## config.mk

```make
export PLATFORM = asap7
export DESIGN_NAME = sr_button_driver_flat
export DESIGN_NICKNAME = d
export VERILOG_FILES = /design/src/rtl/sr_lab_pkg.sv /design/src/rtl/sr_button_driver_if.sv /design/src/rtl/sr_button_driver_debounce_channel.sv /design/src/rtl/sr_button_driver.sv /design/src/flat_wrapper.sv
export SDC_FILE = /design/constraint.sdc
export NUM_CORES = 1
export LEC_CHECK = 0
export ABC_AREA = 1
export BUFFER_PORTS_ARGS = -buffer_cell BUFx2_ASAP7_75t_R
export CORE_MARGIN = 1
export CORE_UTILIZATION = 30
export CORNER = TC
export CTS_BUF_LIST = BUFx8_ASAP7_75t_R
export CTS_CLUSTER_DIAMETER = 10
export CTS_CLUSTER_SIZE = 12
export DETAILED_ROUTE_END_ITERATION = 8
export GPL_TIMING_DRIVEN = 0
export HOLD_SLACK_MARGIN = 10.0
export RECOVER_POWER = 25
export SYNTH_ARGS = -nofsm -noshare
export SYNTH_HDL_FRONTEND = slang
export SYNTH_SLANG_ARGS = --single-unit
```

## constraint.sdc

```tcl
# times in ps, capacitances in fF
create_clock -name clk -period 300 [get_ports clk]
set_clock_uncertainty 5 [all_clocks]
set_input_delay 30 -clock clk [delete_from_list [all_inputs] [get_ports clk]]
set_output_delay 30 -clock clk [all_outputs]
set_load 0.5 [all_outputs]
```

## src/rtl/sr_lab_pkg.sv

```systemverilog
`default_nettype none
// ============================================================================
// Package  : sr_lab_pkg
// Purpose  : Shared debounce-channel state encoding and default constants
//            for the sr_ff drive side.
// Revision : 1.0 - initial release
// ============================================================================
package sr_lab_pkg;

    localparam logic [1:0] ST_IDLE      = 2'd0;
    localparam logic [1:0] ST_CHK_PRESS = 2'd1;
    localparam logic [1:0] ST_PRESSED   = 2'd2;
    localparam logic [1:0] ST_CHK_REL   = 2'd3;

    localparam int C_DEBOUNCE_CYCLES_DEFAULT = 50000;
    localparam int C_CNT_W_DEFAULT           = 16;

endpackage : sr_lab_pkg
`default_nettype wire

```

## src/rtl/sr_button_driver_if.sv

```systemverilog
`default_nettype none
// ============================================================================
// Interface : sr_button_if
// Purpose   : Raw pushbutton inputs and clean S/R/level/conflict outputs of
//             the sr_ff button driver.
// Revision  : 1.0 - initial release
// ============================================================================
interface sr_button_if;

    logic btn_set_raw;
    logic btn_rst_raw;
    logic S;
    logic R;
    logic set_level;
    logic rst_level;
    logic conflict;

    // master: whoever owns the buttons and consumes the pulses
    modport master (
        output btn_set_raw,
        output btn_rst_raw,
        input  S,
        input  R,
        input  set_level,
        input  rst_level,
        input  conflict
    );

    modport slave (
        input  btn_set_raw,
        input  btn_rst_raw,
        output S,
        output R,
        output set_level,
        output rst_level,
        output conflict
    );

endinterface : sr_button_if
`default_nettype wire

```

## src/rtl/sr_button_driver_debounce_channel.sv

```systemverilog
`default_nettype none
// ============================================================================
// Module   : debounce_channel
// Purpose  : 2-flop synchronizer, counter debounce FSM and press-edge pulse
//            for one raw pushbutton.
// Revision : 1.0 - initial release
// ============================================================================
module debounce_channel
    import sr_lab_pkg::*;
#(
    parameter int DEBOUNCE_CYCLES = C_DEBOUNCE_CYCLES_DEFAULT,
    parameter int CNT_W           = C_CNT_W_DEFAULT
) (
    input  logic clk,
    input  logic rst_n,
    input  logic raw,
    output logic level,
    output logic press_pulse
);

    localparam logic [CNT_W-1:0] C_CNT_LAST = CNT_W'(DEBOUNCE_CYCLES - 1);

    logic             r_sync1;
    logic             r_sync2;
    logic [1:0]       r_state;
    logic [CNT_W-1:0] r_cnt;
    logic             r_level;
    logic             r_pulse;
    logic             w_cnt_done;

    assign w_cnt_done = (r_cnt == C_CNT_LAST);

    always_ff @(posedge clk or negedge rst_n) begin
        if (!rst_n) begin
            r_sync1 <= 1'b0;
            r_sync2 <= 1'b0;
            r_state <= ST_IDLE;
            r_cnt   <= '0;
            r_level <= 1'b0;
            r_pulse <= 1'b0;
        end else begin
            r_sync1 <= raw;
            r_sync2 <= r_sync1;
            r_pulse <= 1'b0;
            case (r_state)
                ST_IDLE: begin
                    if (r_sync2) begin
                        r_state <= ST_CHK_PRESS;
                        r_cnt   <= '0;
                    end
                end
                ST_CHK_PRESS: begin
                    if (!r_sync2) begin
                        r_state <= ST_IDLE;
                        r_cnt   <= '0;
                    end else if (w_cnt_done) begin
                        r_state <= ST_PRESSED;
                        r_cnt   <= '0;
                        r_level <= 1'b1;
                        r_pulse <= 1'b1;
                    end else begin
                        r_cnt <= r_cnt + 1'b1;
                    end
                end
                ST_PRESSED: begin
                    if (!r_sync2) begin
                        r_state <= ST_CHK_REL;
                        r_cnt   <= '0;
                    end
                end
                ST_CHK_REL: begin
                    // release is silent: only the level drops
                    if (r_sync2) begin
                        r_state <= ST_PRESSED;
                        r_cnt   <= '0;
                    end else if (w_cnt_done) begin
                        r_state <= ST_IDLE;
                        r_cnt   <= '0;
                        r_level <= 1'b0;
                    end else begin
                        r_cnt <= r_cnt + 1'b1;
                    end
                end
                default: begin
                    r_state <= ST_IDLE;
                    r_cnt   <= '0;
                end
            endcase
        end
    end

    assign level       = r_level;
    assign press_pulse = r_pulse;

endmodule : debounce_channel
`default_nettype wire

```

## src/rtl/sr_button_driver.sv

```systemverilog
`default_nettype none
// ============================================================================
// Module   : sr_button_driver
// Purpose  : Debounces set/reset pushbuttons and emits mutually exclusive
//            single-cycle S/R pulses for sr_ff.
// Revision : 1.0 - initial release
// ============================================================================
module sr_button_driver
    import sr_lab_pkg::*;
#(
    parameter int DEBOUNCE_CYCLES = C_DEBOUNCE_CYCLES_DEFAULT,
    parameter int CNT_W           = C_CNT_W_DEFAULT
) (
    input  logic        clk,
    input  logic        rst_n,
    sr_button_if.slave  bus
);

    logic w_set_level;
    logic w_rst_level;
    logic w_set_pulse;
    logic w_rst_pulse;
    logic r_s;
    logic r_r;
    logic r_conflict;

    debounce_channel #(
        .DEBOUNCE_CYCLES (DEBOUNCE_CYCLES),
        .CNT_W           (CNT_W)
    ) u_set_ch (
        .clk         (clk),
        .rst_n       (rst_n),
        .raw         (bus.btn_set_raw),
        .level       (w_set_level),
        .press_pulse (w_set_pulse)
    );

    debounce_channel #(
        .DEBOUNCE_CYCLES (DEBOUNCE_CYCLES),
        .CNT_W           (CNT_W)
    ) u_rst_ch (
        .clk         (clk),
        .rst_n       (rst_n),
        .raw         (bus.btn_rst_raw),
        .level       (w_rst_level),
        .press_pulse (w_rst_pulse)
    );

    // Coincident presses cancel so sr_ff never sees S=R=1; it simply holds.
    always_ff @(posedge clk or negedge rst_n) begin
        if (!rst_n) begin
            r_s        <= 1'b0;
            r_r        <= 1'b0;
            r_conflict <= 1'b0;
        end else begin
            r_s        <= w_set_pulse & ~w_rst_pulse;
            r_r        <= w_rst_pulse & ~w_set_pulse;
            r_conflict <= w_set_pulse &  w_rst_pulse;
        end
    end

    assign bus.S         = r_s;
    assign bus.R         = r_r;
    assign bus.conflict  = r_conflict;
    assign bus.set_level = w_set_level;
    assign bus.rst_level = w_rst_level;

endmodule : sr_button_driver
`default_nettype wire

```

## src/flat_wrapper.sv

```systemverilog
// flat-port wrapper written by rule: the top's interface ports become plain ports
module sr_button_driver_flat import sr_lab_pkg::*;
#(
    parameter int DEBOUNCE_CYCLES = C_DEBOUNCE_CYCLES_DEFAULT,
    parameter int CNT_W           = C_CNT_W_DEFAULT
)
  (clk, rst_n, bus_btn_set_raw, bus_btn_rst_raw, bus_S, bus_R, bus_set_level, bus_rst_level, bus_conflict);
  sr_button_if bus_i ();
  input  logic clk;
  input  logic rst_n;
  input wire logic [$bits(bus_i.btn_set_raw)-1:0] bus_btn_set_raw;
  input wire logic [$bits(bus_i.btn_rst_raw)-1:0] bus_btn_rst_raw;
  output wire logic [$bits(bus_i.S)-1:0] bus_S;
  output wire logic [$bits(bus_i.R)-1:0] bus_R;
  output wire logic [$bits(bus_i.set_level)-1:0] bus_set_level;
  output wire logic [$bits(bus_i.rst_level)-1:0] bus_rst_level;
  output wire logic [$bits(bus_i.conflict)-1:0] bus_conflict;
  assign bus_i.btn_set_raw = bus_btn_set_raw;
  assign bus_i.btn_rst_raw = bus_btn_rst_raw;
  assign bus_S = bus_i.S;
  assign bus_R = bus_i.R;
  assign bus_set_level = bus_i.set_level;
  assign bus_rst_level = bus_i.rst_level;
  assign bus_conflict = bus_i.conflict;
  sr_button_driver #(.DEBOUNCE_CYCLES(DEBOUNCE_CYCLES), .CNT_W(CNT_W)) u_core (.clk(clk), .rst_n(rst_n), .bus(bus_i));
endmodule
```

## asap7_excerpts/config.mk

```make
# Excerpt of asap7/config.mk
# The design's config.mk overrides what is set with ?=.
export DONT_USE_CELLS          = *x1p*_ASAP7* *xp*_ASAP7*
export DONT_USE_CELLS          += SDF* ICG*
export IO_PLACER_H             ?= M4
export IO_PLACER_V             ?= M5
export PLACE_DENSITY ?= 0.60
export MIN_ROUTING_LAYER       ?= M2
export MIN_CLK_ROUTING_LAYER   ?= M4
export MAX_ROUTING_LAYER       ?= M7
```

## asap7_excerpts/tech.lef

```lef
# Excerpt of asap7/lef/asap7_tech_1x_201209.lef
LAYER M2
  TYPE ROUTING ;
  DIRECTION HORIZONTAL ;
  WIDTH 0.018 ;
  PITCH 0.045 0.036 ;
END M2
LAYER M3
  TYPE ROUTING ;
  DIRECTION VERTICAL ;
  PITCH 0.036 ;
  WIDTH 0.018 ;
END M3
LAYER M4
  TYPE ROUTING ;
  DIRECTION HORIZONTAL ;
  PITCH 0.048 ;
  WIDTH 0.024 ;
END M4
LAYER M5
  TYPE ROUTING ;
  DIRECTION VERTICAL ;
  PITCH 0.048 ;
  WIDTH 0.024 ;
END M5
LAYER M6
  TYPE ROUTING ;
  DIRECTION HORIZONTAL ;
  PITCH 0.064 ;
  WIDTH 0.032 ;
END M6
LAYER M7
  TYPE ROUTING ;
  DIRECTION VERTICAL ;
  PITCH 0.064 ;
  WIDTH 0.032 ;
  TYPE ROUTING ;
  DIRECTION VERTICAL ;
END M7
# Excerpt of asap7/lef/asap7sc7p5t_28_R_1x_220121a.lef
SITE asap7sc7p5t
  CLASS CORE ;
  SIZE 0.054 BY 0.270 ;
END asap7sc7p5t
```

## asap7_excerpts/setRC.tcl

```tcl
# Excerpt of asap7/setRC.tcl
# Resistance in kohm and capacitance in fF, per um of wire. Final timing uses extracted values instead.
set_layer_rc -layer M2 -resistance 4.62311E-02 -capacitance 1.84542E-01
set_layer_rc -layer M3 -resistance 3.63251E-02 -capacitance 1.53955E-01
set_layer_rc -layer M4 -resistance 2.03083E-02 -capacitance 1.89434E-01
set_layer_rc -layer M5 -resistance 1.93005E-02 -capacitance 1.71593E-01
set_layer_rc -layer M6 -resistance 1.18619E-02 -capacitance 1.76146E-01
set_layer_rc -layer M7 -resistance 1.25311E-02 -capacitance 1.47030E-01
set_wire_rc -signal -resistance 3.23151E-02 -capacitance 1.73323E-01
set_wire_rc -clock -resistance 5.13971E-02 -capacitance 1.44549E-01
```

## asap7_excerpts/cells.lib

```liberty
/* Parts of the Liberty data used for synthesis and timing (excerpt, values as in the source). It
   holds, for a selection of cell families, the type with the most instances after synthesis (run
   1). It also covers part of the worst setup path after synthesis (run 1). Some of that path's arcs
   have their delay table, in full. The other tables are samples, cut to their first index points.
   Units and nominal conditions, the same in each file, are given once. Other cells, attributes and
   tables are omitted. */
/* asap7/lib/NLDM/asap7sc7p5t_INVBUF_RVT_TT_nldm_220122.lib.gz */
library (asap7sc7p5t_INVBUF_RVT_TT_nldm_211120) {
  delay_model : table_lookup;
  capacitive_load_unit (1,ff);
  leakage_power_unit : "1pW";
  time_unit : "1ps";
  voltage_unit : "1V";
  nom_temperature : 25;
  nom_voltage : 0.7;
  operating_conditions (PVT_0P7V_25C) {
    process : 1;
    temperature : 25;
    voltage : 0.7;
  }
  lu_table_template (delay_template_7x7_x1) {
    variable_1 : input_net_transition;
    variable_2 : total_output_net_capacitance;
  }
  cell (INVx1_ASAP7_75t_R) {
    area : 0.04374;
    leakage_power () {
      value : 51.1588;
    }
    pin (Y) {
      direction : output;
      function : "!A";
    }
    pin (A) {
      direction : input;
      capacitance : 0.619928;
    }
  }
  cell (INVx4_ASAP7_75t_R) {
    area : 0.08748;
    pin (Y) {
      direction : output;
      function : "!A";
      timing () {
        related_pin : "A";
        timing_sense : negative_unate;
        timing_type : combinational;
        cell_fall (delay_template_7x7_x1) {
          index_1 ("5, 10, 20, 40, 80, 160, 320");
          index_2 ("2.88, 5.76, 11.52, 23.04, 46.08, 92.16, 184.32");
          values ( \
            "5.77387, 8.1719, 12.8876, 22.3056, 41.0858, 78.6737, 153.832", \
            "7.3937, 9.92727, 14.6436, 24.0479, 42.7903, 80.4096, 155.504", \
            "9.68742, 13.0611, 18.2537, 27.7135, 46.4989, 84.037, 159.265", \
            "12.6876, 17.405, 24.3913, 34.9901, 53.5655, 91.2315, 166.59", \
            "16.5167, 23.0462, 32.7445, 46.9008, 68.0923, 105.41, 180.271", \
            "21.3209, 30.2569, 43.6063, 62.9161, 92.1205, 134.655, 209.699", \
            "26.8802, 39.1896, 57.7266, 84.6504, 124.323, 182.389, 268.219" \
          );
        }
      }
    }
    pin (A) {
      direction : input;
      capacitance : 2.33645;
    }
  }
}
/* asap7/lib/NLDM/asap7sc7p5t_OA_RVT_TT_nldm_211120.lib.gz */
library (asap7sc7p5t_OA_RVT_TT_nldm_211120) {
  cell (OAI21x1_ASAP7_75t_R) {
    area : 0.11664;
    leakage_power () {
      value : 140.085;
    }
    pin (Y) {
      direction : output;
      function : "(!A1 * !A2) + (!B)";
    }
    pin (A1) {
      direction : input;
      capacitance : 1.1124;
    }
    pin (A2) {
      direction : input;
      capacitance : 0.952497;
    }
    pin (B) {
      direction : input;
      capacitance : 1.25069;
    }
  }
}
/* asap7/lib/NLDM/asap7sc7p5t_SEQ_RVT_TT_nldm_220123.lib */
library (asap7sc7p5t_SEQ_RVT_TT_nldm_220123) {
  lu_table_template (delay_template_7x7) {
    variable_1 : input_net_transition;
    variable_2 : total_output_net_capacitance;
  }
  power_lut_template (passive_power_template_7x1) {
    variable_1 : input_transition_time;
  }
  cell (DFFASRHQNx1_ASAP7_75t_R) {
    area : 0.37908;
    leakage_power () {
      value : 288.555;
    }
    pin (QN) {
      direction : output;
      function : "IQN";
      timing () {
        related_pin : "CLK";
        timing_sense : non_unate;
        timing_type : rising_edge;
        cell_rise (delay_template_7x7) {
          index_1 ("5, 10, 20, 40, 80, 160, 320");
          index_2 ("0.72, 1.44, 2.88, 5.76, 11.52, 23.04, 46.08");
          values ( \
            "51.286, 56.4726, 65.0016, 79.1087, 103.387, 149.391, 240.437", \
            "53.0107, 58.1956, 66.7304, 80.8384, 105.117, 151.12, 242.151", \
            "56.3661, 61.5683, 70.0939, 84.197, 108.496, 154.343, 245.679", \
            "61.9452, 67.1315, 75.668, 89.7751, 114.05, 160.054, 251.087", \
            "69.8395, 75.034, 83.5705, 97.6775, 121.97, 167.944, 259.157", \
            "80.5917, 85.7686, 94.3048, 108.414, 132.658, 178.637, 269.669", \
            "94.6007, 99.7828, 108.309, 122.414, 146.703, 192.672, 283.54" \
          );
        }
      }
    }
    pin (CLK) {
      direction : input;
      capacitance : 0.462899;
      internal_power () {
        when : "(!D * !RESETN * !SETN * !QN)";
        rise_power (passive_power_template_7x1) {
          index_1 ("5, 10, 20");
          values ( \
            "0.267014, 0.264108, 0.259228" \
          );
        }
      }
    }
    pin (D) {
      direction : input;
      capacitance : 0.561679;
    }
    pin (RESETN) {
      direction : input;
      capacitance : 0.73979;
    }
    pin (SETN) {
      direction : input;
      capacitance : 1.07945;
    }
    ff (IQN,IQNN) {
      clear : "!SETN";
      clocked_on : "CLK";
      next_state : "!D";
      preset : "!RESETN";
    }
  }
}
/* asap7/lib/NLDM/asap7sc7p5t_SIMPLE_RVT_TT_nldm_211120.lib.gz */
library (asap7sc7p5t_SIMPLE_RVT_TT_nldm_211120) {
  lu_table_template (delay_template_7x7_x1) {
    variable_1 : input_net_transition;
    variable_2 : total_output_net_capacitance;
  }
  power_lut_template (power_template_7x7_x1) {
    variable_1 : input_transition_time;
    variable_2 : total_output_net_capacitance;
  }
  cell (NAND2x1_ASAP7_75t_R) {
    area : 0.08748;
    leakage_power () {
      value : 91.2355;
    }
    pin (Y) {
      direction : output;
      function : "(!A) + (!B)";
      internal_power () {
        related_pin : "B";
        rise_power (power_template_7x7_x1) {
          index_1 ("5, 10");
          index_2 ("0.72, 1.44, 2.88");
          values ( \
            "0.193895, 0.201608, 0.207855", \
            "0.186267, 0.19231, 0.1993" \
          );
        }
      }
    }
    pin (A) {
      direction : input;
      capacitance : 0.990183;
    }
    pin (B) {
      direction : input;
      capacitance : 0.990331;
    }
  }
  cell (NOR2x1_ASAP7_75t_R) {
    area : 0.08748;
    leakage_power () {
      value : 82.0628;
    }
    pin (Y) {
      direction : output;
      function : "(!A * !B)";
    }
    pin (A) {
      direction : input;
      capacitance : 1.00136;
    }
    pin (B) {
      direction : input;
      capacitance : 1.01718;
    }
  }
  cell (NOR2x2_ASAP7_75t_R) {
    area : 0.1458;
    pin (Y) {
      direction : output;
      function : "(!A * !B)";
      timing () {
        related_pin : "B";
        timing_sense : negative_unate;
        timing_type : combinational;
        cell_fall (delay_template_7x7_x1) {
          index_1 ("5, 10, 20, 40, 80, 160, 320");
          index_2 ("1.44, 2.88, 5.76, 11.52, 23.04, 46.08, 92.16");
          values ( \
            "7.57852, 10.0167, 14.8267, 24.2517, 43.0262, 80.4816, 155.398", \
            "9.17407, 11.6296, 16.5004, 25.9813, 44.7766, 82.1907, 157.094", \
            "11.8038, 14.945, 20.0166, 29.4381, 48.2054, 85.619, 160.568", \
            "15.4181, 19.7415, 26.3428, 36.6075, 55.2911, 92.6431, 167.442", \
            "20.3562, 26.1443, 35.2838, 48.8873, 69.9344, 107.437, 181.927", \
            "27.1927, 35.0518, 47.4939, 66.1956, 94.2054, 136.107, 210.979", \
            "36.7279, 47.3142, 63.9741, 89.743, 127.333, 184.934, 269.099" \
          );
        }
      }
    }
    pin (A) {
      direction : input;
      capacitance : 1.93079;
    }
    pin (B) {
      direction : input;
      capacitance : 2.05083;
    }
  }
}
```

Yosys cells after proc, flatten, opt, wreduce, memory -nomap -nowiden --
Cells that the tools add are included.
Word-level totals: flip-flop bits (word level) 47, latch bits 0, RAM bits 0, memory bits (read-only) 0, logic and storage cells 98, memories 0
Cells by class: add/sub/neg operators 2, multiply operators 0, div/mod/pow operators 0, order comparisons 0, eq/ne operators 24, shifts and indexed selects 0, mux-type cells 42, bitwise gates (word level) 5, reduce and logical (&&, ||, !) cells 10
Operators by type and width (number):
- $mux 16 | 10
- $pmux 16 s4 | 2
- $add 16x1->16 const B | 2
- $eq 16x16->1 const B | 2
- $mux 2 | 12
- $ne 2x2->1 const B | 12
- $pmux 2 s4 | 2
- $mux 1 | 14
- $ne 3x3->1 const B | 4
- $reduce_and 5->1 | 2
- $eq 2x2->1 const B | 4
- $reduce_and 4->1 | 2
- $eq 2x1->1 const B | 2
- $logic_not 2->1 | 2
- $pmux 1 s2 | 2
- $reduce_and 2->1 | 2
- $reduce_bool 2->1 | 2
- $and 1x1->1 | 3
- $not 1->1 | 2

Longest topological paths before layout --
Gate-level depths: netlist (run 1).
depth after elaboration 4, depth in mapped cells 8

Cells and area by module --
Synthesis (run 1) repeated with hierarchy kept, for this count alone.
Unflattened totals: cell total of the unflattened synthesis 296, area, all modules 42.909 sq um
Modules (own cells, without submodules):
- debounce_channel at u_core.u_rst_ch | times used 1, cells each 146, area each 20.995 sq um, seq. area each 8.340 sq um
- debounce_channel at u_core.u_set_ch | times used 1, cells each 138, area each 20.252 sq um, seq. area each 8.340 sq um
- sr_button_driver | times used 1, cells each 12, area each 1.662 sq um, seq. area each 1.137 sq um

Worst setup path before layout (run 1) --
OpenSTA, ideal clock, no wires.
path type register -> register, start point register u_core.u_rst_ch.r_cnt[0], end point register u_core.u_rst_ch.r_cnt[9], library setup time 27.4 ps, data arrival time 237.6 ps, data required time 267.6 ps, slack 30.0 ps, stages on the path, launching flop included 9, path buffers 0, period minus slack after synthesis 270.0 ps, cells stage by stage DFFASRHQNx1 NOR2x2 NAND2x2 INVx2 NAND2x1 NOR2x1 NOR2x2 INVx4 OAI22x1
Between the ends: cells in the longest elaborated chain, start to end 4
RTL lines:
- start, declared | RTL line sr_button_driver_debounce_channel.sv:26 | logic [CNT_W-1:0] r_cnt;
- start signal, assigned | RTL line sr_button_driver_debounce_channel.sv:62 | r_cnt <= r_cnt + 1'b1;
- start signal, assigned | RTL line sr_button_driver_debounce_channel.sv:81 | r_cnt <= r_cnt + 1'b1;
- $add 16x1->16 / $eq 16x16->1 (equally long branches) | RTL line sr_button_driver_debounce_channel.sv:62, sr_button_driver_debounce_channel.sv:81, sr_button_driver_debounce_channel.sv:31
- $mux 16 (*) | RTL line sr_button_driver_debounce_channel.sv:56, sr_button_driver_debounce_channel.sv:76
- $mux 16 (on tied branches) | RTL line sr_button_driver_debounce_channel.sv:73, sr_button_driver_debounce_channel.sv:53
- $pmux 16 s4 (*) | RTL line sr_button_driver_debounce_channel.sv:45 | case (r_state)
Mark *: on every way between the ends. The rest lies on a longest branch, timed or not. A chain may end at the register's enable or synchronous reset.

Final worst setup path (run 1) --
start point register u_core.u_rst_ch.r_cnt[1], end point register u_core.u_rst_ch.r_cnt[9]
The elaborated chain is that of the path after synthesis.

Use of the excerpt's cells after synthesis (run 1) --
Cells by type:
- DFFASRHQNx1 | number 47, area of all instances 17.817 sq um
- INVx1 | number 45, area of all instances 1.968 sq um
- NAND2x1 | number 42, area of all instances 3.674 sq um
- NOR2x1 | number 38, area of all instances 3.324 sq um
- OAI21x1 | number 25, area of all instances 2.916 sq um
- NOR2x2 | number 7, area of all instances 1.021 sq um
- INVx4 | number 1, area of all instances 0.087 sq um
- other types (22) | number 97, area of all instances 11.387 sq um
- total | number 302, area of all instances 42.195 sq um

Slew, load and delay along the worst setup path after synthesis (run 1) --
OpenSTA, ideal clock, no wires.
Launch: path type register -> register, launch clock arrival 0.0 ps
Arcs:
- DFFASRHQNx1 | pins CLK to QN, transitions rise to rise, slew at the input 0.0 ps, output load 5.48 fF, cell delay 76.0 ps
- NOR2x2 | pins B to Y, transitions rise to fall, slew at the input 60.9 ps, output load 4.13 fF, cell delay 26.5 ps
- NAND2x2 | pins A to Y, transitions fall to rise, slew at the input 29.5 ps, output load 5.07 fF, cell delay 26.6 ps
- INVx2 | pins A to Y, transitions rise to fall, slew at the input 32.5 ps, output load 0.99 fF, cell delay 10.2 ps
- NAND2x1 | pins B to Y, transitions fall to rise, slew at the input 10.7 ps, output load 1.02 fF, cell delay 11.6 ps
- NOR2x1 | pins B to Y, transitions rise to fall, slew at the input 17.0 ps, output load 3.99 fF, cell delay 22.5 ps
- NOR2x2 | pins B to Y, transitions fall to rise, slew at the input 32.8 ps, output load 7.74 fF, cell delay 29.7 ps
- INVx4 | pins A to Y, transitions rise to fall, slew at the input 41.6 ps, output load 7.71 fF, cell delay 20.0 ps
- OAI22x1 | pins A2 to Y, transitions fall to rise, slew at the input 22.4 ps, output load 0.56 fF, cell delay 14.5 ps
At the end point: data arrival time 237.6 ps, data required time 267.6 ps, slack 30.0 ps

==> results of run 1 <==
[through the flow]
| stage | worst slack, ps | power (mW) | utilization | std cells |
|---|---|---|---|---|
| floorplan | 30.0 | 0.244 | - | 348 |
| global placement | 8.46 | 0.259 | 0.344 | 442 |
| detailed placement | 4.84 | 0.261 | 0.344 | 442 |
| CTS | 7.55 | 0.392 | 0.355 | 454 |
| global route | -0.0393 | 0.417 | 0.359 | 459 |
| finish | 12.9 | 0.399 | 0.359 | 459 |
[state kept, by name (all words and copies together), names as in the netlist]
signal / cells
u_core.bus.S: 1
u_core.u_rst_ch.level: 1
u_core.u_rst_ch.r_cnt: 16
u_core.u_rst_ch.press_pulse: 1
u_core.u_rst_ch.r_sync1: 1
u_core.bus.conflict: 1
u_core.u_rst_ch.r_sync2: 1
u_core.u_set_ch.r_sync1: 1
u_core.bus.R: 1
u_core.u_rst_ch.r_state: 2
u_core.u_set_ch.r_cnt: 16
u_core.u_set_ch.r_sync2: 1
u_core.u_set_ch.level: 1
u_core.u_set_ch.press_pulse: 1
u_core.u_set_ch.r_state: 2
[cell usage after synthesis (all sizes together)]
cell / instances
AO21: 9
OAI21: 25
NAND3: 6
DFFASRHQN: 47
AOI21: 3
OR3: 4
OR4: 1
NOR2: 45
INV: 51
OA21: 2
AND4: 4
NAND2: 50
AND3: 7
XNOR2: 4
BUF: 2
OAI22: 5
NOR3: 6
OR2: 4
XOR2: 10
AO32: 1
AND2: 10
TIEHI: 1
AO22: 5
[where the power goes]
part,switching (mW),leakage [nW],internal (mW)
combinational,0.0738,24.5,0.0428
clock,0.0603,1.48,0.0690
sequential,0.0220,6.88,0.131
[worst max-delay path by stage]
stage | start | endpoint | slack (ps) | cells after the start
after floorplan | u_core.u_rst_ch.r_cnt[0]$_DFFE_PN0P_ | u_core.u_rst_ch.r_cnt[9]$_DFFE_PN0P_ | 30 | 8
after global placement | u_core.u_rst_ch.r_cnt[0]$_DFFE_PN0P_ | u_core.u_rst_ch.r_cnt[12]$_DFFE_PN0P_ | 8 | 8
after detailed placement | u_core.u_rst_ch.r_cnt[0]$_DFFE_PN0P_ | u_core.u_rst_ch.r_cnt[11]$_DFFE_PN0P_ | 5 | 8
after CTS | u_core.u_rst_ch.r_cnt[0]$_DFFE_PN0P_ | u_core.u_rst_ch.r_cnt[9]$_DFFE_PN0P_ | 8 | 8
after global routing | u_core.u_rst_ch.r_cnt[1]$_DFFE_PN0P_ | u_core.u_rst_ch.r_cnt[11]$_DFFE_PN0P_ | -0.04 | 8
final | u_core.u_rst_ch.r_cnt[1]$_DFFE_PN0P_ | u_core.u_rst_ch.r_cnt[9]$_DFFE_PN0P_ | 13 | 8
[layout by cell type (no fill, tap or decap), types with 4 or more instances in the layout]
| cell | n |
|---|---|
| INVx1_ASAP7_75t_R | 45 |
| OAI22x1_ASAP7_75t_R | 5 |
| NAND2x1_ASAP7_75t_R | 42 |
| NOR2x2_ASAP7_75t_R | 7 |
| BUFx8_ASAP7_75t_R | 6 |
| BUFx3_ASAP7_75t_R | 4 |
| BUFx2_ASAP7_75t_R | 15 |
| NAND3x1_ASAP7_75t_R | 6 |
| INVx2_ASAP7_75t_R | 5 |
| OAI21x1_ASAP7_75t_R | 25 |
| OR2x2_ASAP7_75t_R | 4 |
| DFFASRHQNx1_ASAP7_75t_R | 47 |
| AND4x1_ASAP7_75t_R | 4 |
| AO22x1_ASAP7_75t_R | 5 |
| XOR2x2_ASAP7_75t_R | 10 |
| OR3x1_ASAP7_75t_R | 4 |
| NAND2x2_ASAP7_75t_R | 8 |
| XNOR2x2_ASAP7_75t_R | 4 |
| AND3x1_ASAP7_75t_R | 7 |
| NOR2x1_ASAP7_75t_R | 38 |
| NOR3x1_ASAP7_75t_R | 6 |
| TIEHIx1_ASAP7_75t_R | 47 |
| AND2x2_ASAP7_75t_R | 10 |
| AO21x1_ASAP7_75t_R | 9 |
[kinds of logic after synthesis]
family,count (synthesis)
other,1
DFF,47
AOI/OAI and AO/OA,50
and+or+nand+nor,137
xor gates and xnor gates,14
buffers and inverters,53
[layout make-up]
cell class / count / share of cell area
Buffer: 2 / 0.00326
Clock buffer: 6 / 0.0213
Clock inverter: 1 / 0.00118
Inverter: 51 / 0.0480
Multi-Input combinational cell: 201 / 0.443
Sequential cell: 47 / 0.362
Tap cell: 86 / 0.0509
Tie cell: 47 / 0.0417
Timing Repair Buffer: 18 / 0.0290
[layer usage]
layer  global-route usage  wire length, µm  vias to the layer above
M6                      0                0                        0
M7                      0                0                        -
M4                0.00862               26                       12
M3                 0.0915              322                       59
M1                      -                -                     1040
M5                 0.0148               15                        0
M2                 0.0979              279                     1454
[worst max-delay path, stage by stage, from the launching register on]
cell and delay [ps]:
DFFASRHQNx1_ASAP7_75t_R 81, NOR2x2_ASAP7_75t_R 29, NAND2x2_ASAP7_75t_R 28, INVx2_ASAP7_75t_R 11, NAND2x1_ASAP7_75t_R 12, NOR2x1_ASAP7_75t_R 23
NOR2x2_ASAP7_75t_R 34, INVx4_ASAP7_75t_R 22, OAI22x1_ASAP7_75t_R 17
[what timing repair did]
item                       in CTS  in global routing
hold buffers                    5                  1
setup endpoints to repair       0                 12
hold endpoints to repair        2                  1
setup buffers                   0                  4
==> results.md, run 1 <==
- Xor/xnor cell area share of the yosys netlist: 0.0532
- Post-synthesis to final-layout area growth: 16.7%
- PwrDens: 8100 nW/µm²
- Half-perimeter wire length after detailed placement: 469 µm
- Sequential cell area: 17.8 µm²
- Worst reg2reg startpoint: u_core.u_rst_ch.r_cnt[1]$_DFFE_PN0P_
- Worst setup path category: flip-flop to flip-flop
- Fraction of the mapped netlist area in adder cells: 0
- Post-synthesis sequential area ratio: 0.422
- Vias in the first global route: 2560
- Max-capacitance violation count: 0
- Global-route wire length before repair: 1120 µm
- Worst reg2reg path endpoint: u_core.u_rst_ch.r_cnt[9]$_DFFE_PN0P_
- Average wire per standard cell: 1.40 µm
- Outcome: finished, final reports clean
- Count of vias placed by the detailed router: 2565
- Mean instance size in the synthesized netlist: 0.140 µm²
- Final Critical Period: 287 ps
- Layout cell share with drive strength beyond 1: 0.209
- Via density: 5.59
- Initial core utilization: 0.307
- Last weighted congestion value of the routability-driven placer: 0.512
- Main combinational cell family by area after synthesis: simple AND/OR/NAND/NOR gates
- Maximum number of pins on one net before global-route repair: 48
- Resized cells post-CTS: 0
- Worst-case hold slack: 14.8 ps
- # H-tree levels: 2
- Die height: 13.9 µm
- Final count of hold timing violations: 0
- Clock tree from TritonCTS: done
- FF-to-FF path depth: 8
- Main area contributors after synthesis: DFFASRHQNx1_ASAP7_75t_R (42%), NAND2x1_ASAP7_75t_R (8.7%), NOR2x1_ASAP7_75t_R (7.9%)
- Overall die width: 13.9 µm
- Maximum vdd drop: 2.60 mV
- Worst-margin pin slew: 218 ps
- Data arrival time of the critical path: 311 ps
- Total CTS buffers: 5
- Leak pwr: 32.9 nW
- Global Route Usage Sum: 0.0437
- Number of buffers between clock root and the deepest sink: 2
- Number of antenna-violating nets in the routed design: 0
- Most area-hungry cell type in the Yosys netlist: DFFASRHQNx1_ASAP7_75t_R
- Root buffer cell: BUFx8_ASAP7_75t_R
- Post-Route Setup TNS: 0 ps
- Skew-Pair Late Insertion Delay: 49 ps
- Drc violations: 0
- Count of distinct cell types in the synthesized netlist: 29
- Simple-gate share of the synthesized area: 0.327
- Number of core rows: 43
- TritonRoute pass-1 iters: 2
- Layout filler cell count: 665
- Inserted Diodes: 0
- Final count of pins violating max slew: 0
- Post-detailed-routing wire length: 644 µm
- Area used by multi-input combinational logic: 21.8 µm²
- Number of buffer cells added on primary ports: 8
- Number of nets in the layout: 377
- Sort of element at the start of the critical path: flip-flop
- Placed standard-cell area: 47.3 µm²
- Highest fanout seen on the critical path: 8
- Hold WC Path Type: input port to asynchronous set/reset pin
- Synthesis Warnings: 1
- I/O pin count: 9
- Die area: 192 µm²
- Headroom to the max-slew limit: 0.317
- Worst-path clk slew: 17 ps
- DRT iter0 DRCs: 13
- Number of setup violations in the final report: 0
- Number of clock sinks: 47
- GR Overflow Total: 0
- CP required: 324 ps
- Final period utilization: 0.957
- Area inside the core boundary: 137 µm²
- Compound-gate portion of the synthesized area: 0.136
- Critical Path End Type: flip-flop
- Flip-flop and latch count after synthesis: 47
- Max Fclk: 3480 MHz
- Synthesized instance count: 302
- Register-to-register setup slack: 13 ps
- Yosys top cell area share: 0.422
- Final design area excluding fillers: 49.3 µm²
- Post-synthesis instance area: 42.2 µm²
(Power assumes the default switching activity.)
==> run 2: changes to the inputs <==
--- a/config.mk
+++ b/config.mk
@@ -5,8 +5,10 @@
 export SDC_FILE = /design/constraint.sdc
 export NUM_CORES = 1
 export LEC_CHECK = 0
-export ABC_AREA = 1
+export ABC_AREA = 0
 export BUFFER_PORTS_ARGS = -buffer_cell BUFx2_ASAP7_75t_R
+export CAP_MARGIN = 20
+export CORE_ASPECT_RATIO = 2
 export CORE_MARGIN = 1
 export CORE_UTILIZATION = 30
 export CORNER = TC
==> run 2 against run 1 <==
Against the previous run:
- the flow now finishes with violations (setup timing)
- die area down 8.6%
- combinational power down 74%
- first-iteration DRC count rose to 2.7 times the previous value
- critical endpoint is now u_core.u_set_ch.level$_DFFE_PN0P_
==> results.md, run 2 <==
- Flip-flop and latch count after synthesis: 47 (unchanged)
- Post-Route Setup TNS: -60.6 ps (-60.6 ps)
- Sort of element at the start of the critical path: flip-flop
- Post-synthesis sequential area ratio: 0.478 (+0.0555)
- Maximum vdd drop: 1.99 mV (-23%)
- Worst-margin pin slew: 208 ps (-10.9 ps)
- Root buffer cell: BUFx8_ASAP7_75t_R
- TritonRoute pass-1 iters: 2 (unchanged)
- M2 WL: 262 µm (-6.1%)
- Final count of hold timing violations: 0 (unchanged)
- Final design area excluding fillers: 46.4 µm² (-5.7%)
- Overall die width: 9.88 µm (-29%)
- Number of nets in the layout: 353 (-6.4%)
- Worst Setup SP: u_core.u_set_ch.r_cnt[0]$_DFFE_PN0P_
- Number of setup violations in the final report: 9 (+9)
- Layout cell share with drive strength beyond 1: 0.249 (+0.0395)
- Post-detailed-routing wire length: 626 µm (-2.8%)
- Layout filler cell count: 661 (-0.60%)
- Initial core utilization: 0.304 (-0.00316)
- Inserted Diodes: 0 (unchanged)
- Critical Path End Type: flip-flop
- Post-synthesis instance area: 37.3 µm² (-12%)
- Synthesized instance count: 268 (-11%)
- Setup repair after global routing missed its margin: true
- Number of antenna-violating nets in the routed design: 0 (unchanged)
- Sum of M4 wire segment lengths after detailed routing: 50 µm (+92%)
- Synthesis Warnings: 1 (unchanged)
- Final core utilization: 0.379 (+0.0199)
- Worst setup slack after placement: -32.1 ps (-36.9 ps)
- Worst setup path category: flip-flop to flip-flop
- Worst-path clk slew: 19 ps (+2 ps)
- Die height: 17.8 µm (+28%)
- I/O pin count: 9 (unchanged)
- Total CTS buffers: 5 (unchanged)
- Worst reg2reg startpoint: u_core.u_set_ch.r_cnt[0]$_DFFE_PN0P_
- Die area: 176 µm² (-8.6%)
- Max Fclk: 3220 MHz (-7.4%)
- Global-route wire length before repair: 1050 µm (-6.2%)
- Post-synthesis async set-or-reset flop share: 1.00 (unchanged)
- Final period utilization: 1.03 (+0.0766)
- Placed cell count: 438 (-0.90%)
- Drc violations: 0 (unchanged)
- Max-capacitance violation count: 0 (unchanged)
- Skew-Pair Late Insertion Delay: 50 ps (about the same)
- Top layer in use: M5
- Violated checks: setup timing
- Most area-hungry cell type in the Yosys netlist: DFFASRHQNx1_ASAP7_75t_R
- Count of distinct cell types in the synthesized netlist: 31 (+6.9%)
- Worst reg2reg path endpoint: u_core.u_set_ch.level$_DFFE_PN0P_
- Via density: 5.68 (+1.6%)
- Area used by multi-input combinational logic: 16.5 µm² (-24%)
- Sequential cell area: 17.8 µm² (unchanged)
- Minimum setup slack in the final design: -10.1 ps (-23.0 ps)
- DRT iter0 DRCs: 35 (+22)
- Headroom to the max-slew limit: 0.351 (+0.0340)
- Maximum number of pins on one net before global-route repair: 48 (unchanged)
- Routed length on M3: 301 µm (-6.5%)
- Main area contributors after synthesis: DFFASRHQNx1_ASAP7_75t_R (48%), AO21x1_ASAP7_75t_R (5.9%), INVx1_ASAP7_75t_R (5.5%)
- Post-synth top cells: DFFASRHQNx1_ASAP7_75t_R (47), INVx1_ASAP7_75t_R (47), AO21x1_ASAP7_75t_R (25)
- Vias in the first global route: 2358 (-7.9%)
- FF-to-FF path depth: 6 (-2)
- Number of clock sinks: 47 (unchanged)
- Final non-filler cell total: 466 (+1.5%)
- Largest registers: u_core.u_rst_ch.r_cnt x16, u_core.u_set_ch.r_cnt x16
- Mean instance size in the synthesized netlist: 0.139 µm² (-0.40%)
- Placed standard-cell area: 43.3 µm² (-8.5%)
- PwrDens: 5900 nW/µm² (-27%)
- Number of core rows: 58 (+35%)
- Average wire per standard cell: 1.34 µm (-4.3%)
- Count of vias placed by the detailed router: 2645 (+3.1%)
- Hold WC Path Type: input port to asynchronous set/reset pin
- # H-tree levels: 2 (unchanged)
- Last weighted congestion value of the routability-driven placer: 0.521 (+1.7%)
- Number of buffer cells added on primary ports: 8 (unchanged)
- CP required: 329 ps (+5 ps)
- Final count of pins violating max slew: 0 (unchanged)
- Number of buffers between clock root and the deepest sink: 2 (unchanged)
- Leak pwr: 32.8 nW (-0.18%)
- Post-synthesis to final-layout area growth: 24.5%
- Synth Flop Type: DFFASRHQNx1_ASAP7_75t_R
- Final Critical Period: 310 ps (+23.0 ps)
- Half-perimeter wire length after detailed placement: 421 µm (-10%)
- Highest fanout seen on the critical path: 7 (-1)
- Area inside the core boundary: 123 µm² (-11%)
- Leading cell types in the layout, fill and taps excluded: INVx1_ASAP7_75t_R (47), DFFASRHQNx1_ASAP7_75t_R (47), TIEHIx1_ASAP7_75t_R (47)
- Global Route Usage Sum: 0.0456 (+0.00184)
- Clock tree from TritonCTS: done
- Yosys top cell area share: 0.478 (+0.0555)
- Register-to-register setup slack: -10 ps (-23 ps)
- GR Overflow Total: 0 (unchanged)
- Data arrival time of the critical path: 339 ps (+28 ps)
- Outcome: finished with violations
## run 2: worst max-delay path: stages (launching register included)
cell and delay [ps]:
DFFASRHQNx1_ASAP7_75t_R 63, OR4x1_ASAP7_75t_R 49, OR4x1_ASAP7_75t_R 36, OR5x1_ASAP7_75t_R 63, BUFx6f_ASAP7_75t_R 29, OR4x1_ASAP7_75t_R 36, NAND2x1_ASAP7_75t_R 12
## run 2: per-layer routing
metal | GRT usage | up-vias
M3 | 0.0859 | 106
M6 | 0 | 0
M4 | 0.0143 | 10
M1 | - | 1046
M5 | 0.0159 | 0
M7 | 0 | -
M2 | 0.108 | 1483
## run 2: power breakdown
group | total (mW) | leakage (nW) | internal (mW) | switching, mW
combinational | 0.0307 | 24.4 | 0.0109 | 0.0197
clock | 0.132 | 1.55 | 0.0629 | 0.0686
sequential | 0.112 | 6.87 | 0.110 | 0.00175
## run 2: how the worst max path moves through the flow
stage | cells past startpoint | to | slack [ps]
global placement | 6 | u_core.u_set_ch.r_cnt[15]$_DFFE_PN0P_ | -33
finish | 6 | u_core.u_set_ch.level$_DFFE_PN0P_ | -10
CTS | 6 | u_core.u_set_ch.r_cnt[5]$_DFFE_PN0P_ | -6
global route | 6 | u_core.u_set_ch.r_cnt[5]$_DFFE_PN0P_ | -15
floorplan | 6 | u_core.u_set_ch.r_cnt[15]$_DFFE_PN0P_ | -13
detailed placement | 6 | u_core.u_set_ch.r_cnt[15]$_DFFE_PN0P_ | -32
## run 2: final cells by class
class	count	area share
sequential	47	0.384
multi-input combinational	160	0.355
clock inverter	3	0.00628
inverter	47	0.0443
tap	116	0.0729
clock buffer	5	0.0188
buffer	13	0.0254
timing repair buffer	28	0.0493
tie	47	0.0443
## run 2: cells by family after synthesis
logic type	after synthesis	share of synthesized area
AND/OR/NAND/NOR	97	0.245
flip-flops	47	0.478
buffers and inverters	60	0.0813
XOR/XNOR	3	0.0129
other	1	0.00117
AO/OA/AOI/OAI	60	0.182
## run 2: timing repair
| action | CTS | global route |
|---|---|---|
| pin swaps | 4 | 10 |
| gates cloned | 0 | 1 |
| endpoints found under the setup margin | 21 | 16 |
| setup buffers | 11 | 2 |
| endpoints found under the hold margin | 2 | 0 |
| hold buffers | 6 | 0 |
| resized for setup | 3 | 4 |
## run 2: through the flow
step	hold slack (ps)	power, mW
floorplan	3.84	0.136
global placement	30.4	0.142
detailed placement	30.5	0.142
CTS	13.6	0.278
global route	16.1	0.285
finish	8.15	0.274
==> run 3: changes to the inputs <==
--- a/config.mk
+++ b/config.mk
@@ -8,7 +8,7 @@
 export ABC_AREA = 0
 export BUFFER_PORTS_ARGS = -buffer_cell BUFx2_ASAP7_75t_R
 export CAP_MARGIN = 20
-export CORE_ASPECT_RATIO = 2
+export CORE_ASPECT_RATIO = 1.75
 export CORE_MARGIN = 1
 export CORE_UTILIZATION = 30
 export CORNER = TC
@@ -19,6 +19,7 @@
 export GPL_TIMING_DRIVEN = 0
 export HOLD_SLACK_MARGIN = 10.0
 export RECOVER_POWER = 25
+export SKIP_LAST_GASP = 1
 export SYNTH_ARGS = -nofsm -noshare
 export SYNTH_HDL_FRONTEND = slang
 export SYNTH_SLANG_ARGS = --single-unit
==> run 3 against run 2 <==
Against the previous run:
- wire length up 8.9%
- setup slack worse by 0.82 ps
- via count up 0.83%
- count of clock-buffer cells in the layout up 1
- design area down 0.31%
- critical endpoint is now u_core.u_set_ch.r_cnt[5]$_DFFE_PN0P_
- utilization up 0.061 points
- non-clock buffer count unchanged
- global-route usage up 0.40 points
- sequential share of layout area up 0.12 points
- total power up 0.85%
- the run still ends with setup timing unresolved
- sequential power about the same
==> results.md, run 3 (synthesis results as in run 2) <==
- Critical Path End Type: flip-flop
- Number of buffer cells added on primary ports: 8 (unchanged)
- Top layer in use: M5
- Max Fclk: 3220 MHz (-0.26%)
- Outcome: finished with violations
- Maximum number of pins on one net before global-route repair: 48 (unchanged)
- Sort of element at the start of the critical path: flip-flop
- Vias in the first global route: 2548 (+8.1%)
- Final count of hold timing violations: 0 (unchanged)
- Violated checks: setup timing
- Global-route wire length before repair: 1140 µm (+8.3%)
- Minimum setup slack in the final design: -10.9 ps (-0.819 ps)
- Largest registers: u_core.u_rst_ch.r_cnt x16, u_core.u_set_ch.r_cnt x16
- Number of setup violations in the final report: 11 (+2)
- Global Route Usage Sum: 0.0496 (+0.00404)
- Worst-margin pin slew: 203 ps (-4.21 ps)
- Clock tree from TritonCTS: done
- # H-tree levels: 2 (unchanged)
- Number of antenna-violating nets in the routed design: 0 (unchanged)
- GR Overflow Total: 0 (unchanged)
- Average wire per standard cell: 1.49 µm (+11%)
- Buffers and inverters on the worst path: 1 (unchanged)
- Worst-path clk slew: 19 ps (about the same)
- Last weighted congestion value of the routability-driven placer: 0.566 (+8.7%)
- Die height: 16.7 µm (-5.7%)
- Cell type group with the largest total delay on the critical path: simple AND/OR/NAND/NOR gates
- TritonRoute pass-1 iters: 3 (+1)
- Final core utilization: 0.379 (+0.000614)
- Count of vias placed by the detailed router: 2667 (+0.83%)
- Die area: 175 µm² (-0.55%)
- Headroom to the max-slew limit: 0.365 (+0.0132)
- PwrDens: 5970 nW/µm² (+1.2%)
- Overall die width: 10.4 µm (+5.5%)
- M2 WL: 228 µm (-13%)
- Data arrival time of the critical path: 350 ps (+12 ps)
- Half-perimeter wire length after detailed placement: 480 µm (+14%)
- Final count of pins violating max slew: 0 (unchanged)
- Maximum vdd drop: 3.03 mV (+52%)
- Routed length on M3: 400 µm (+33%)
- Layout cell share with drive strength beyond 1: 0.243 (-0.00571)
- DRT iter0 DRCs: 112 (+220%)
- Most common cell after layout, fill and taps aside: INVx1_ASAP7_75t_R
- Placed cell count: 430 (-1.8%)
- Leading cell types in the layout, fill and taps excluded: INVx1_ASAP7_75t_R (48), DFFASRHQNx1_ASAP7_75t_R (47), TIEHIx1_ASAP7_75t_R (47)
- Chain of cells forming the critical path: OR4x1 > OR4x1 > OR5x1 > BUFx6f > OA211x2 > AO21x2
- Sum of M4 wire segment lengths after detailed routing: 34 µm (-32%)
- Root buffer cell: BUFx8_ASAP7_75t_R
- Final Critical Period: 311 ps (+0.819 ps)
- Total CTS buffers: 5 (unchanged)
- Via density: 5.82 (+2.6%)
- I/O pin count: 9 (unchanged)
- Total power: 0.276 mW (+0.85%)
- Worst setup path category: flip-flop to flip-flop
- Number of nets in the layout: 353 (unchanged)
- Skew-Pair Late Insertion Delay: 50 ps (about the same)
- Area inside the core boundary: 122 µm² (-0.48%)
- Post-detailed-routing wire length: 682 µm (+8.9%)
- Drc violations: 0 (unchanged)
- Initial core utilization: 0.306 (+0.00145)
- Number of buffers between clock root and the deepest sink: 2 (unchanged)
- Final period utilization: 1.04 (+0.00273)
- Inserted Diodes: 0 (unchanged)
- Post-synthesis to final-layout area growth: 24.1%
- Worst-case hold slack: 10.3 ps (+2.11 ps)
- Final non-filler cell total: 458 (-1.7%)
- Max-capacitance violation count: 0 (unchanged)
- Slowest Stage Delay on Critical Path: 67 ps (+4 ps)
- Highest fanout seen on the critical path: 10 (+3)
- Number of core rows: 54 (-6.9%)
- CP max stage cell: DFFASRHQNx1_ASAP7_75t_R
- Hold WC Path Type: input port to asynchronous set/reset pin
- CP required: 339 ps (+11 ps)
- Top cell by count, worst path: OR4x1_ASAP7_75t_R
- Setup repair after global routing missed its margin: true
- Number of clock sinks: 47 (unchanged)
- Leak pwr: 33.2 nW (+1.2%)
-- run 3: per-stage QoR --
stage / instance area (µm²) / worst slack (ps) / setup TNS (ps)
final: 46.3 / -10.9 / -69.4
after global routing: 46.3 / -18.2 / -171
after CTS: 45.9 / -13.6 / -115
after detailed placement: 43.1 / -34.3 / -199
after global placement: 43.1 / -32.9 / -160
after floorplan: 39.3 / -13.1 / -32.4
-- run 3: final timing paths --
kind,startpoint,end,slack [ps],cells past startpoint
max,u_core.u_set_ch.r_cnt[3]$_DFFE_PN0P_,u_core.u_set_ch.r_cnt[5]$_DFFE_PN0P_,-11,6
min,rst_n,u_core.bus.R$_DFF_PN0_,10,1
max reg2reg,u_core.u_set_ch.r_cnt[3]$_DFFE_PN0P_,u_core.u_set_ch.r_cnt[5]$_DFFE_PN0P_,-11,6
min reg2reg,u_core.u_set_ch.r_sync1$_DFF_PN0_,u_core.u_set_ch.r_sync2$_DFF_PN0_,42,1
max in group asynchronous,rst_n,u_core.u_set_ch.r_cnt[10]$_DFFE_PN0P_,237,1
min in group clk,bus_btn_set_raw,u_core.u_set_ch.r_sync1$_DFF_PN0_,27,4
-- run 3: what timing repair did --
action / 4_1_cts / 5_1_grt
endpoints found under the hold margin: 2 / 0
pin swaps: 8 / 3
hold buffers: 6 / 0
gates resized for setup: 6 / 3
endpoints found under the setup margin: 21 / 20
setup buffers: 11 / 3
-- run 3: cell type report --
cell class / instances / area, µm²
fill: 619 / 75.8
sequential: 47 / 17.8
multi-input combinational: 160 / 16.4
tap: 108 / 3.15
timing repair buffer: 28 / 2.42
inverter: 47 / 2.06
tie: 47 / 2.06
buffer: 13 / 1.17
clock buffer: 6 / 1.05
clock inverter: 2 / 0.146
-- run 3: routing by layer --
| layer | global-route usage | vias to the layer above |
|---|---|---|
| M4 | 0.0119 | 13 |
| M1 | - | 1046 |
| M3 | 0.117 | 97 |
| M2 | 0.0909 | 1511 |
| M5 | 0.0185 | 0 |
| M6 | 0 | 0 |
| M7 | 0 | - |
-- run 3: where the power goes --
group	total [mW]	internal [mW]	switching, mW
clock	0.133	0.0708	0.0627
sequential	0.112	0.110	0.00197
combinational	0.0308	0.0109	0.0198
